===== config.mk =====
export PLATFORM = asap7
export DESIGN_NAME = fetch_window
export DESIGN_NICKNAME = d
export VERILOG_FILES = /design/src/rtl/fetch_window_pkg.sv /design/src/rtl/fetch_window_shift.sv /design/src/rtl/fetch_window.sv
export SDC_FILE = /design/constraint.sdc
export NUM_CORES = 1
export LEC_CHECK = 0
export BUFFER_PORTS_ARGS = -buffer_cell BUFx4_ASAP7_75t_R
export CORE_ASPECT_RATIO = 1.75
export CORE_UTILIZATION = 40
export CORNER = BC
export DETAILED_ROUTE_END_ITERATION = 10
export PLACE_DENSITY = 0.64
export SKIP_CTS_REPAIR_TIMING = 1
export SLEW_MARGIN = 20
export SYNTH_ARGS = -nofsm -noshare
export SYNTH_HDL_FRONTEND = slang
export SYNTH_SLANG_ARGS = --single-unit

===== constraint.sdc =====
# times in ps, capacitances in fF
create_clock -name clk -period 1340 [get_ports clk]
set_input_delay 335 -clock clk [delete_from_list [all_inputs] [get_ports clk]]
set_output_delay 335 -clock clk [all_outputs]
set_load 10 [all_outputs]

===== src/rtl/fetch_window_pkg.sv =====
// fetch_window_pkg
//   Shared constants and types for the instruction prefetch window.
//   WINDOW_BYTES  : bytes presented to the decoder each cycle
//   MAX_INSTR_LEN : longest instruction the decoder may consume at once
//   byte_t        : one byte lane of the prefetch buffer
package fetch_window_pkg;

    localparam int WINDOW_BYTES  = 12;
    localparam int MAX_INSTR_LEN = 12;
    localparam int WORD_BYTES    = 4;

    typedef logic [7:0] byte_t;

    // A decoder-reported length is usable only if it is 1..MAX_INSTR_LEN.
    function automatic logic len_legal(input logic [3:0] len);
        return (len != 4'd0) && (len <= 4'(MAX_INSTR_LEN));
    endfunction

endpackage


===== src/rtl/fetch_window_shift.sv =====
// fetch_window_shift
//   Combinational next-state datapath for the prefetch buffer: drops the
//   consumed bytes off the bottom and appends an optional fetch word right
//   after the last byte that survives the consume.
//   buf_i     : current buffer, byte 0 oldest
//   fill_i    : number of valid bytes in buf_i
//   shamt_i   : bytes consumed this cycle (0 when nothing is consumed)
//   wr_en_i   : append wr_data_i this cycle
//   wr_data_i : fetch word, byte 0 in [7:0]
//   buf_o     : next buffer; every byte at or above the new fill is 0
module fetch_window_shift
    import fetch_window_pkg::*;
#(
    parameter int BUF_BYTES = 16,
    parameter int CNT_W     = 5
) (
    input  byte_t [BUF_BYTES-1:0] buf_i,
    input  logic  [CNT_W-1:0]     fill_i,
    input  logic  [3:0]           shamt_i,
    input  logic                  wr_en_i,
    input  logic  [31:0]          wr_data_i,
    output byte_t [BUF_BYTES-1:0] buf_o
);

    localparam int IDX_W = $clog2(BUF_BYTES);

    always_comb begin
        int               fill;
        int               base;
        int               src;
        int               off;
        logic [IDX_W-1:0] idx;
        logic [1:0]       lane;

        fill  = int'(fill_i);
        base  = fill - int'(shamt_i);
        src   = 0;
        off   = 0;
        idx   = '0;
        lane  = '0;
        buf_o = '0;

        for (int i = 0; i < BUF_BYTES; i++) begin
            // Surviving bytes slide down; anything past the old fill stays 0
            // so stale data never reappears on the decode window.
            src = i + int'(shamt_i);
            idx = IDX_W'(src);
            if (src < fill) begin
                buf_o[i] = buf_i[idx];
            end

            // The write lands on the four slots starting at the post-consume
            // fill. The caller guarantees those slots are inside the buffer.
            off  = i - base;
            lane = 2'(off);
            if (wr_en_i && (off >= 0) && (off < WORD_BYTES)) begin
                buf_o[i] = wr_data_i[{lane, 3'b000} +: 8];
            end
        end
    end

endmodule


===== src/rtl/fetch_window.sv =====
// fetch_window
//   Byte-granular instruction prefetch buffer. Fetch words enter at the top,
//   the decoder sees the oldest WINDOW_BYTES bytes and retires a variable
//   number of them per cycle. A redirect flushes everything and restarts at
//   a new address.
//   clk, rst_n            : clock, asynchronous active-low reset
//   redirect/redirect_eip : flush and restart address (highest priority)
//   fetch_data/valid      : incoming code word; fetch_ready is the accept
//   raw_instr/instr_valid : decode window and its full-window qualifier
//   instr_eip             : address of raw_instr byte 0
//   instr_len/accept      : decoder consume request
//   len_error             : sticky flag for an accept with an illegal length
//   fill_level            : valid byte count
module fetch_window
    import fetch_window_pkg::*;
#(
    parameter int BUF_BYTES = 16
) (
    input  logic        clk,
    input  logic        rst_n,
    input  logic        redirect,
    input  logic [31:0] redirect_eip,
    input  logic [31:0] fetch_data,
    input  logic        fetch_valid,
    output logic        fetch_ready,
    output logic [95:0] raw_instr,
    output logic        instr_valid,
    output logic [31:0] instr_eip,
    input  logic [3:0]  instr_len,
    input  logic        instr_accept,
    output logic        len_error,
    output logic [4:0]  fill_level
);

    localparam int CNT_W = $clog2(BUF_BYTES + 1);

    byte_t [BUF_BYTES-1:0] buf_q, buf_d, buf_shift;
    logic  [CNT_W-1:0]     fill_q, fill_d;
    logic  [31:0]          eip_q, eip_d;
    logic                  len_err_q, len_err_d;

    logic                  consume;
    logic                  len_bad;
    logic                  wr_en;
    logic  [3:0]           shamt;

    // Handshake/qualifiers come from registered fill only, so no input can
    // reach fetch_ready or instr_valid combinationally.
    assign fetch_ready = (fill_q <= CNT_W'(BUF_BYTES - WORD_BYTES));
    assign instr_valid = (fill_q >= CNT_W'(WINDOW_BYTES));
    assign raw_instr   = buf_q[WINDOW_BYTES-1:0];
    assign instr_eip   = eip_q;
    assign len_error   = len_err_q;
    assign fill_level  = 5'(fill_q);

    always_comb begin
        consume = instr_accept && instr_valid && !redirect && len_legal(instr_len);
        // Accepts against a partial window are silently dropped, not errors.
        len_bad = instr_accept && instr_valid && !len_legal(instr_len);
        // fetch_ready already leaves room for a full word even with no consume,
        // so a write can never push fill past BUF_BYTES.
        wr_en   = fetch_valid && fetch_ready && !redirect;
        shamt   = consume ? instr_len : 4'd0;
    end

    fetch_window_shift #(
        .BUF_BYTES (BUF_BYTES),
        .CNT_W     (CNT_W)
    ) u_shift (
        .buf_i     (buf_q),
        .fill_i    (fill_q),
        .shamt_i   (shamt),
        .wr_en_i   (wr_en),
        .wr_data_i (fetch_data),
        .buf_o     (buf_shift)
    );

    always_comb begin
        buf_d     = buf_shift;
        fill_d    = fill_q - CNT_W'(shamt) + (wr_en ? CNT_W'(WORD_BYTES) : '0);
        eip_d     = eip_q + {28'd0, shamt};
        len_err_d = len_err_q | len_bad;

        // Redirect overrides any same-cycle write, consume or length error.
        if (redirect) begin
            buf_d     = '0;
            fill_d    = '0;
            eip_d     = redirect_eip;
            len_err_d = 1'b0;
        end
    end

    always_ff @(posedge clk or negedge rst_n) begin
        if (!rst_n) begin
            buf_q     <= '0;
            fill_q    <= '0;
            eip_q     <= '0;
            len_err_q <= 1'b0;
        end else begin
            buf_q     <= buf_d;
            fill_q    <= fill_d;
            eip_q     <= eip_d;
            len_err_q <= len_err_d;
        end
    end

endmodule


; After elaboration in Yosys (flattened, before gate mapping)
; Index checks and enable logic that the tools add are counted.
[totals]
reg_bits = 166
input_bits = 73
wordCells = 250
[op_classes]
n_addsub = 35
n_lt_le_gt_ge = 67
shifts = 16
n_mux = 70
bitwise_logic = 1
reduce_logical = 42
[ops]
columns = op, count
row1 = $bmux W8 S4, 16
row2 = $ge A32 B1 Y1 const B, 16
row3 = $lt A32 B4 Y1 const B, 16
row4 = $shiftx A32 B6 Y8, 16
row5 = $lt A32 B6 Y1, 15
row6 = $mux W8, 48
row7 = $sub A5 B32 Y32 const A, 8
row8 = $mux W128, 1
row9 = $sub A4 B32 Y32 const A, 4
row10 = $lt A4 B5 Y1 const B, 16
row11 = $sub A3 B32 Y32 const A, 2
row12 = $add A4 B4 Y5 const A, 8
row13 = $logic_and A1 B1 Y1, 39
row14 = $add A32 B4 Y32, 1
row15 = $mux W32, 1
row16 = $sub A1 B32 Y32 const A, 1
row17 = $sub A2 B32 Y32 const A, 1
row18 = $add A3 B4 Y5 const A, 4
row19 = $add A2 B4 Y5 const A, 2
row20 = $sub A5 B4 Y6, 1
row21 = $add A1 B4 Y5 const A, 1
row22 = $add A5 B3 Y5, 1
row23 = $ge A5 B4 Y1 const B, 1
row24 = $le A5 B4 Y1 const B, 1
row25 = 10 further kinds, 11

; Logic depth before layout (Yosys ltp)
; Gate-level depths: netlist (run 1).
[depth]
ltp_word = 12
mapped_depth = 15
mapped_depth_nobuf = 11

; Cells and area by module
; A second synthesis (run 1) with hierarchy kept.
[unflattened]
hier_cells = 2476
area_unflattened_um2 = 273.740
[by_module_without_submodules]
columns = mod, n_inst, cells_per_inst, area_each_um2
row1 = fetch_window_shift, 1, 1642, 156.370
row2 = fetch_window, 1, 834, 117.369

; Worst setup path before layout (run 1)
; OpenSTA, ideal clock, no wires.
[synth_timing]
kind = input port to flip-flop
start = in redirect
end = reg buf_q[116] in the netlist's numbering
setup_time_ps = 15.4
arrival_ps = 699.1
required_ps = 1324.6
path_slack_ps = 625.5
stages = 15
n_path_buf = 5
cell_sequence = BUFx2 > INVx1 > AND5x1 > BUFx2 > BUFx2 > NAND2x1 > FAx1 > INVx1 > AND3x1 > BUFx2 > BUFx2 > OR5x1 > OA211x2 > OR3x1 > AOI21x1
[synth_rtl]
columns = item, line_no
row1 = "start, declared", fetch_window.sv:21  ; input logic redirect,
row2 = "end signal, assigned", fetch_window.sv:100  ; buf_q <= buf_d;
row3 = "end, declared", fetch_window.sv:37  ; byte_t [BUF_BYTES-1:0] buf_q, buf_d, buf_shift;

==> results.yml, run 1 <==
timing:
  timing.final.crit_share: 0.679
  grt_setup_unrepaired: "no"
  fmax_mhz: 1100
  setup_tns_ps: 0
  timing.final.max_slew_violations: 0
  tightest_slew_ps: 258
  final_hold_viol_count: 0
  fin_crit_ps: 909
  setup-violations-final: 0
  slew_headroom: 0.195
  fin_skew_ps: 10.3
  hold-worst-slack_ps: 40.9
hold_path:
  min_path_type: "flip-flop to flip-flop"
route:
  vias: 27700
  drc: 0
  first_pass_iters: 5
  routed_wl_um: 12500
  ant_nets: 0
  drt_iter0_markers: 929
  post_drt_wl_per_cell_um: 4.33
  viasPerCell: 9.61
synth:
  syn-instance-count: 2512
  synth_comb_area_leader: "compound AO/OA/AOI/OAI gates"
  synthSimpleGateAreaFrac: 0.268
  syn_area_um2: 291
  ys.flop_type: "DFFASRHQNx1"
  async_reset_ff_frac: 1.00
  ys.warnings.count: 1
  synth.distinct_cells: 42
  yosysSeqAreaShare: 0.216
  synthAdderAreaFrac: 0.00511
  avgSynthCellArea_um2: 0.116
  synth-xor-area-share: 0.0246
  ys_seq_elements: 166
  synth_compound_area_frac: 0.375
power:
  ir_drop_mv: 1.51
  power_density_nw_per_um2: 3900
  p_leak_uw: 0.202
flow_run:
  timing.max_cap.violations: 0
finish:
  fillers: 3761
  multi_input_area_um2: 196
  register_area_um2: 62.9
  n_antenna_cell: 0
  final_nets: 2688
  synthToLayoutAreaGrowth_pct: 8.45
  drive_above_1_share: 0.352
grt:
  grt.total_usage: 0.171
  grt_start_max_net_pins: 145
  grt_pass1_wl_um: 16800
  overflow: 0
  grt_pass1_vias: 24400
placement:
  place_congestion: 0.665
  portBuffers: 208
  dp_hpwl_um: 9430
clock_network:
  cts.sinks: 166
  cts_inserted_buffers: 17
  htree_levels: 4
  cts.reportedPaths.clkPinSlew_ps: 12
  clk_latency_ps: 68
  cts_buffer_depth: 2
  root_buffer: "BUFx8"
  cts_tree: "built"
setup_path:
  cp-start-kind: "primary input"
  crit_path_frequent_cell: "BUFx3"
  cpPeakStageDelay_ps: 128
  cp_slowest_cell: "NAND2x1"
  endpoint_kind: "flip-flop"
  crit_chain: "BUFx4 > INVx2 > BUFx3 > AND3x2 > BUFx3 > NAND2x1 > NOR2x1 > AO221x1 > AOI211x1"
  path_class: "primary input to flip-flop"
  critPathMaxFanout: 74
  critPathArrivalTime_ps: 951
  crit_required_ps: 1382
run_status:
  outcome: "finished clean"
die:
  io_pins: 209
  chipWidth_um: 22.4
  coreArea_um2: 720
  rows: 131
  initial_core_util: 0.404
  die_area_um2: 843
  die-height_um: 37.7
## stage by stage
step / instances / instance area [um^2] / power, uW / util / setup slack, ps
6_report: 2884 / 315 / 1230 / 0.438 / 431
5_1_grt: 2884 / 315 / 1250 / 0.438 / 457
3_3_place_gp: 2846 / 305 / 978 / 0.424 / 367
4_1_cts: 2878 / 314 / 1210 / 0.436 / 417
2_1_floorplan: 2677 / 298 / 836 / - / 626
3_5_place_dp: 2846 / 305 / 982 / 0.424 / 352
## report_power, final
part	switching [uW]	total (uW)	internal, uW
Sequential	58.3	229	171
Clock	104	232	128
Combinational	461	770	309
## worst max-delay path: cells and delay by family
kind,cells,cell delay (ps)
buf+inv,4,140
compound gates,2,50
simple gates,3,283
## final cells by class
cell class / count / share of cell area
clock inverters: 14 / 0.00966
tie cells: 166 / 0.0230
inverters: 197 / 0.0274
multi-input cells: 1830 / 0.621
repair buffers: 231 / 0.0774
clock buffers: 18 / 0.0174
well taps: 262 / 0.0242
flip-flops and latches: 166 / 0.199
## final timing paths
kind	startpoint	endpoint	slack (ps)	depth (start not counted)
hold / removal	len_error	len_error	41	1
min in group asynchronous	rst_n	instr_eip[25]	278	1
setup reg to reg	fill_level[2]	buf_q[114]	684	12
hold reg to reg	len_error	len_error	41	1
max in group asynchronous	rst_n	raw_instr[87]	951	2
setup / recovery	redirect	raw_instr[31]	431	9
## sequential cells by signal, indices dropped and copies added, names as in the netlist
signal,cells
len_error,1
raw_instr,96
instr_eip,32
fill_level,5
buf_q,32
## cell usage after synthesis, types with 73 or more instances
cell type | count | area share
AND2x2 | 216 | 0.065
AND3x1 | 120 | 0.036
AO21x1 | 251 | 0.075
BUFx2 | 307 | 0.077
DFFASRHQNx1 | 166 | 0.22
INVx1 | 197 | 0.030
NAND2x1 | 81 | 0.024
NOR2x1 | 95 | 0.029
OA211x2 | 122 | 0.049
OA21x2 | 118 | 0.041
OR2x2 | 73 | 0.022
OR3x1 | 182 | 0.055
## kinds of logic after synthesis
family	Yosys count
other	1
XOR/XNOR	44
buffers and inverters	515
flip-flops	166
adder cells (fa/ha/maj)	8
AND/OR/NAND/NOR	862
AO/OA/AOI/OAI	916
## layer usage
metal | track usage | wire (um) | vias up
M1 | - | - | 9105
M7 | 0.0131 | 107 | -
M5 | 0.140 | 1640 | 24
M2 | 0.284 | 2960 | 14700
M3 | 0.348 | 5970 | 3240
M6 | 0.00103 | 8 | 22
M4 | 0.0616 | 1790 | 640
## cells in the final DEF, fill, tap and decap left out, types with 4 or more instances in the layout
cell type / instances
AND2x2: 216
AND3x1: 119
AND4x1: 4
AO21x1: 251
AO221x1: 70
AO22x1: 40
AO32x1: 65
AOI211x1: 31
AOI21x1: 53
AOI221x1: 8
AOI22x1: 4
BUFx16f: 20
BUFx3: 15
BUFx4: 208
BUFx6f: 4
CKINVDCx6p67: 5
DFFASRHQNx1: 166
FAx1: 6
INVx1: 195
INVx5: 4
NAND2x1: 81
NOR2x1: 95
OA211x2: 122
OA21x2: 118
OA22x2: 44
OA31x2: 30
OAI21x1: 39
OAI22x1: 34
OR2x2: 73
OR3x1: 182
OR4x1: 22
OR5x1: 60
TIEHIx1: 166
XNOR2x1: 6
XNOR2x2: 32
XOR2x2: 6
Note: power is estimated with default switching activity, not from simulation.
==> inputs of run 2 (changes only) <==
==> constraint.sdc (replaced) <==
# times in ps, capacitances in fF
create_clock -name clk -period 860 [get_ports clk]
set_input_delay 215 -clock clk [delete_from_list [all_inputs] [get_ports clk]]
set_output_delay 215 -clock clk [all_outputs]
set_load 10 [all_outputs]
==> run 2 against run 1 <==
Effect of this change: clock power is 54% higher; power rose by 55%; hold slack got worse by 1.8 ps; die area unchanged; clock skew rose by 1.3 ps; core utilization is 0.11 points higher; worst setup slack worse by 210 ps; first-iteration DRC count rose by 4.2%; sequential power is 59% higher; sequential share of layout area barely moved; non-clock buffer count grew 1; critical path type unchanged.
==> results.yml, run 2 (same netlist as run 1, synthesis figures left out) <==
run_status:
  outcome: "finished clean"
timing:
  fmax_mhz: 1550
  final_hold_viol_count: 0
  setup_tns_ps: 0
  tightest_slew_ps: 293
  timing.final.crit_share: 0.749
  grt_setup_unrepaired: "no"
  slew_headroom: 0.0848
  timing.final.max_slew_violations: 0
  setup-violations-final: 0
  fin_skew_ps: 11.6
  fin_crit_ps: 644
finish:
  multi_input_area_um2: 196
  synthToLayoutAreaGrowth_pct: 8.71
  fillers: 3791
  final_common_cell: "AO21x1"
  fin_area_um2: 316
  register_area_um2: 62.9
  post-route-util: 0.439
  mostFrequentLayoutCells: "AO21x1 (251), AND2x2 (216), BUFx4 (208)"
  drive_above_1_share: 0.352
  layout.cells.non_filler: 2885
  final_nets: 2689
  n_antenna_cell: 0
  largest_reg_flops: 96
grt:
  grt_pass1_wl_um: 16600
  grt_start_max_net_pins: 124
  grt_pass1_vias: 23700
  grt.total_usage: 0.168
  overflow: 0
route:
  routed_wl_um: 12300
  vias: 27800
  first_pass_iters: 6
  drt_iter0_markers: 968
  post_drt_wl_per_cell_um: 4.27
  drc: 0
  viasPerCell: 9.62
  ant_nets: 0
setup_path:
  crit_chain: "BUFx4 > INVx2 > AND5x2 > INVx1 > BUFx3 > FAx1 > FAx1 > MAJx2 > OR5x1 > OR4x1 > XNOR2x1 > AO21x1"
  endpoint_kind: "flip-flop"
  crit_required_ps: 904
  crit_path_frequent_cell: "FAx1"
  timing.critical_path.max_delay_family: "simple AND/OR/NAND/NOR gates"
  cpPeakStageDelay_ps: 64
  critPathArrivalTime_ps: 688
  cp-start-kind: "primary input"
  path_buf_inv: 4
  path_class: "primary input to flip-flop"
  cp_slowest_cell: "AND5x2"
  critPathMaxFanout: 76
clock_network:
  clk_latency_ps: 69
  cts_inserted_buffers: 17
  htree_levels: 4
  cts_tree: "built"
  root_buffer: "BUFx8"
  cts_buffer_depth: 2
  cts.reportedPaths.clkPinSlew_ps: 11
  cts.sinks: 166
power:
  power_density_nw_per_um2: 6050
  p_leak_uw: 0.203
  ir_drop_mv: 2.44
  p_total_uw: 1910
placement:
  place_inst: 2846
  dp_hpwl_um: 9560
  place_area_um2: 305
  place_congestion: 0.718
  portBuffers: 208
flow_run:
  timing.max_cap.violations: 0
die:
  io_pins: 209
  die_area_um2: 843
  initial_core_util: 0.404
  die-height_um: 37.7
  coreArea_um2: 720
  chipWidth_um: 22.4
  rows: 131
hold_path:
  min_path_type: "flip-flop to flip-flop"
run 2: power breakdown:
part           switching [uW]  internal (uW)  total [uW]
clock                     157            201         358
sequential               96.2            267         363
combinational             708            482        1190
run 2: metrics by stage:
stage	setup slack, ps	hold slack (ps)
floorplan	266	36.3
global placement	154	38.6
detailed placement	151	39.3
CTS	212	39.5
global route	205	39.5
finish	216	39.1
run 2: per-layer routing:
layer	share of wire	vias to the layer above	routed length (um)	track usage
M3	0.47	3235	5770	0.332
M6	0.0014	33	17	0.00295
M2	0.26	14700	3200	0.302
M4	0.13	620	1650	0.0520
M1	-	9109	-	-
M7	0.019	-	236	0.0275
M5	0.12	42	1450	0.124
run 2: cell type report:
| cell class | instances | share of cell area |
|---|---|---|
| tie | 166 | 0.0230 |
| timing repair buffer | 232 | 0.0787 |
| sequential | 166 | 0.199 |
| clock buffer | 18 | 0.0175 |
| multi-input combinational | 1830 | 0.620 |
| inverter | 197 | 0.0273 |
| clock inverter | 14 | 0.0103 |
| tap | 262 | 0.0242 |
run 2: path summary, 6_finish.rpt:
kind | slack (ps) | startpoint | cells past startpoint | to
min reg2reg | 39 | len_error | 1 | len_error
max in group asynchronous | 580 | rst_n | 2 | raw_instr[1]
max reg2reg | 324 | fill_level[2] | 12 | instr_eip[27]
max | 216 | redirect | 12 | instr_eip[27]
min | 39 | len_error | 1 | len_error
min in group asynchronous | 163 | rst_n | 1 | instr_eip[24]
==> inputs of run 3 (changes only) <==
==> constraint.sdc (replaced) <==
# times in ps, capacitances in fF
create_clock -name clk -period 670 [get_ports clk]
set_input_delay 167.5 -clock clk [delete_from_list [all_inputs] [get_ports clk]]
set_output_delay 167.5 -clock clk [all_outputs]
set_load 10 [all_outputs]
==> run 3 against run 2 <==
Effect of this change: power grew 28%; cell count grew 0.42%; register-to-register slack worse by 130 ps; clock skew shrank 1.1 ps; sequential power rose by 26%; routed wire length shrank 1.9%; clock-buffer cell count up 4; largest power group unchanged.
==> results.yml, run 3 (same netlist as run 1, synthesis figures left out) <==
run_status:
  outcome: "finished clean"
route:
  drc: 0
  routed_wl_um: 12100
  vias: 27600
  routed-wl-m4_um: 1590
  post_drt_wl_per_cell_um: 4.17
  drt_iter0_markers: 870
  highest_layer: "M7"
  m2Wirelength_um: 3000
  viasPerCell: 9.51
  m3WireLength_um: 5900
  ant_nets: 0
  first_pass_iters: 5
finish:
  register_area_um2: 62.9
  fin_area_um2: 316
  fillers: 3821
  final_nets: 2701
  synthToLayoutAreaGrowth_pct: 8.49
  mostFrequentLayoutCells: "AO21x1 (251), AND2x2 (216), BUFx4 (208)"
  largest_reg_flops: 96
  drive_above_1_share: 0.355
  n_antenna_cell: 0
  multi_input_area_um2: 196
  final_common_cell: "AO21x1"
setup_path:
  critPathArrivalTime_ps: 569
  timing.critical_path.max_delay_family: "compound AO/OA/AOI/OAI gates"
  crit_path_frequent_cell: "OA21x2"
  crit_chain: "BUFx4 > INVx2 > AND5x2 > INVx1 > BUFx3 > OA21x2 > XNOR2x2 > AO221x1 > AOI21x1 > OA21x2"
  cp_slowest_cell: "OA21x2"
  critPathMaxFanout: 53
  cp-start-kind: "primary input"
  endpoint_kind: "flip-flop"
  path_class: "primary input to flip-flop"
  cpPeakStageDelay_ps: 64
  path_buf_inv: 4
  crit_required_ps: 715
die:
  die-height_um: 37.7
  chipWidth_um: 22.4
  coreArea_um2: 720
  rows: 131
  die_area_um2: 843
  io_pins: 209
  initial_core_util: 0.404
timing:
  timing.final.crit_share: 0.783
  fin_crit_ps: 524
  fin_skew_ps: 10.5
  tightest_slew_ps: 268
  timing.final.max_slew_violations: 0
  setup_tns_ps: 0
  grt_setup_unrepaired: "no"
  setup-violations-final: 0
  final_hold_viol_count: 0
  fmax_mhz: 1910
  slew_headroom: 0.163
clock_network:
  htree_levels: 4
  cts_tree: "built"
  clk_latency_ps: 68
  root_buffer: "BUFx8"
  cts_buffer_depth: 2
  cts.reportedPaths.clkPinSlew_ps: 11
  cts.sinks: 166
  cts_inserted_buffers: 17
grt:
  grt_start_max_net_pins: 120
  grt.total_usage: 0.166
  grt_pass1_wl_um: 16400
  overflow: 0
  grt_pass1_vias: 23700
placement:
  portBuffers: 208
  place_area_um2: 307
  dp_hpwl_um: 9340
  place_congestion: 0.684
hold_path:
  min_path_type: "flip-flop to flip-flop"
power:
  p_leak_uw: 0.203
  ir_drop_mv: 3.16
  power_density_nw_per_um2: 7770
flow_run:
  timing.max_cap.violations: 0
## run 3: changes by cell type in the layout (fill, tap and decap cells not counted), moves of 2 or more
cell	change
BUFx2	+2
BUFx8	+3
BUFx16f	-3
CKINVDCx6p67	-3
BUFx6f	+4
BUFx3	+12
CKINVDCx5p33	-2
INVx5	+2
## run 3: power by group
part           switching (uW)  internal, uW  total, uW
combinational             914           619       1530
sequential                116           342        458
clock                     196           266        462
## run 3: worst paths after layout
| check | from | endpoint | slack (ps) | cells after the start |
|---|---|---|---|---|
| worst max-delay path | redirect | raw_instr[44] | 146 | 10 |
| max in group asynchronous | rst_n | buf_q[98] | 416 | 3 |
| worst max register to register | fill_level[2] | raw_instr[44] | 191 | 10 |
| worst min-delay path | len_error | len_error | 50 | 1 |
| worst min register to register | len_error | len_error | 50 | 1 |
| min in group asynchronous | rst_n | instr_eip[24] | 114 | 1 |
## run 3: metrics by stage
stage          instances  total power [uW]  hold slack, ps  utilization  setup slack [ps]
2_1_floorplan       2677              1670            36.3            -               123
3_3_place_gp        2863              1950            55.2        0.427               112
3_5_place_dp        2863              1960            56.7        0.427               108
4_1_cts             2895              2420            56.9        0.437               172
5_1_grt             2897              2490            58.9        0.438               148
6_report            2897              2450            50.4        0.438               146
## run 3: final cells by class
| class | count | share of cell area |
|---|---|---|
| multi-input combinational | 1830 | 0.621 |
| sequential | 166 | 0.199 |
| timing repair buffer | 244 | 0.0804 |
| inverter | 197 | 0.0274 |
| tap | 262 | 0.0242 |
| tie | 166 | 0.0230 |
| clock buffer | 22 | 0.0189 |
| clock inverter | 10 | 0.00536 |
## run 3: routing by layer
metal  track usage  vias up
M6        0.000737       12
M3           0.340     3042
M5           0.131       20
M7         0.00887        -
M1               -     9131
M2           0.287    14800
M4          0.0516      585
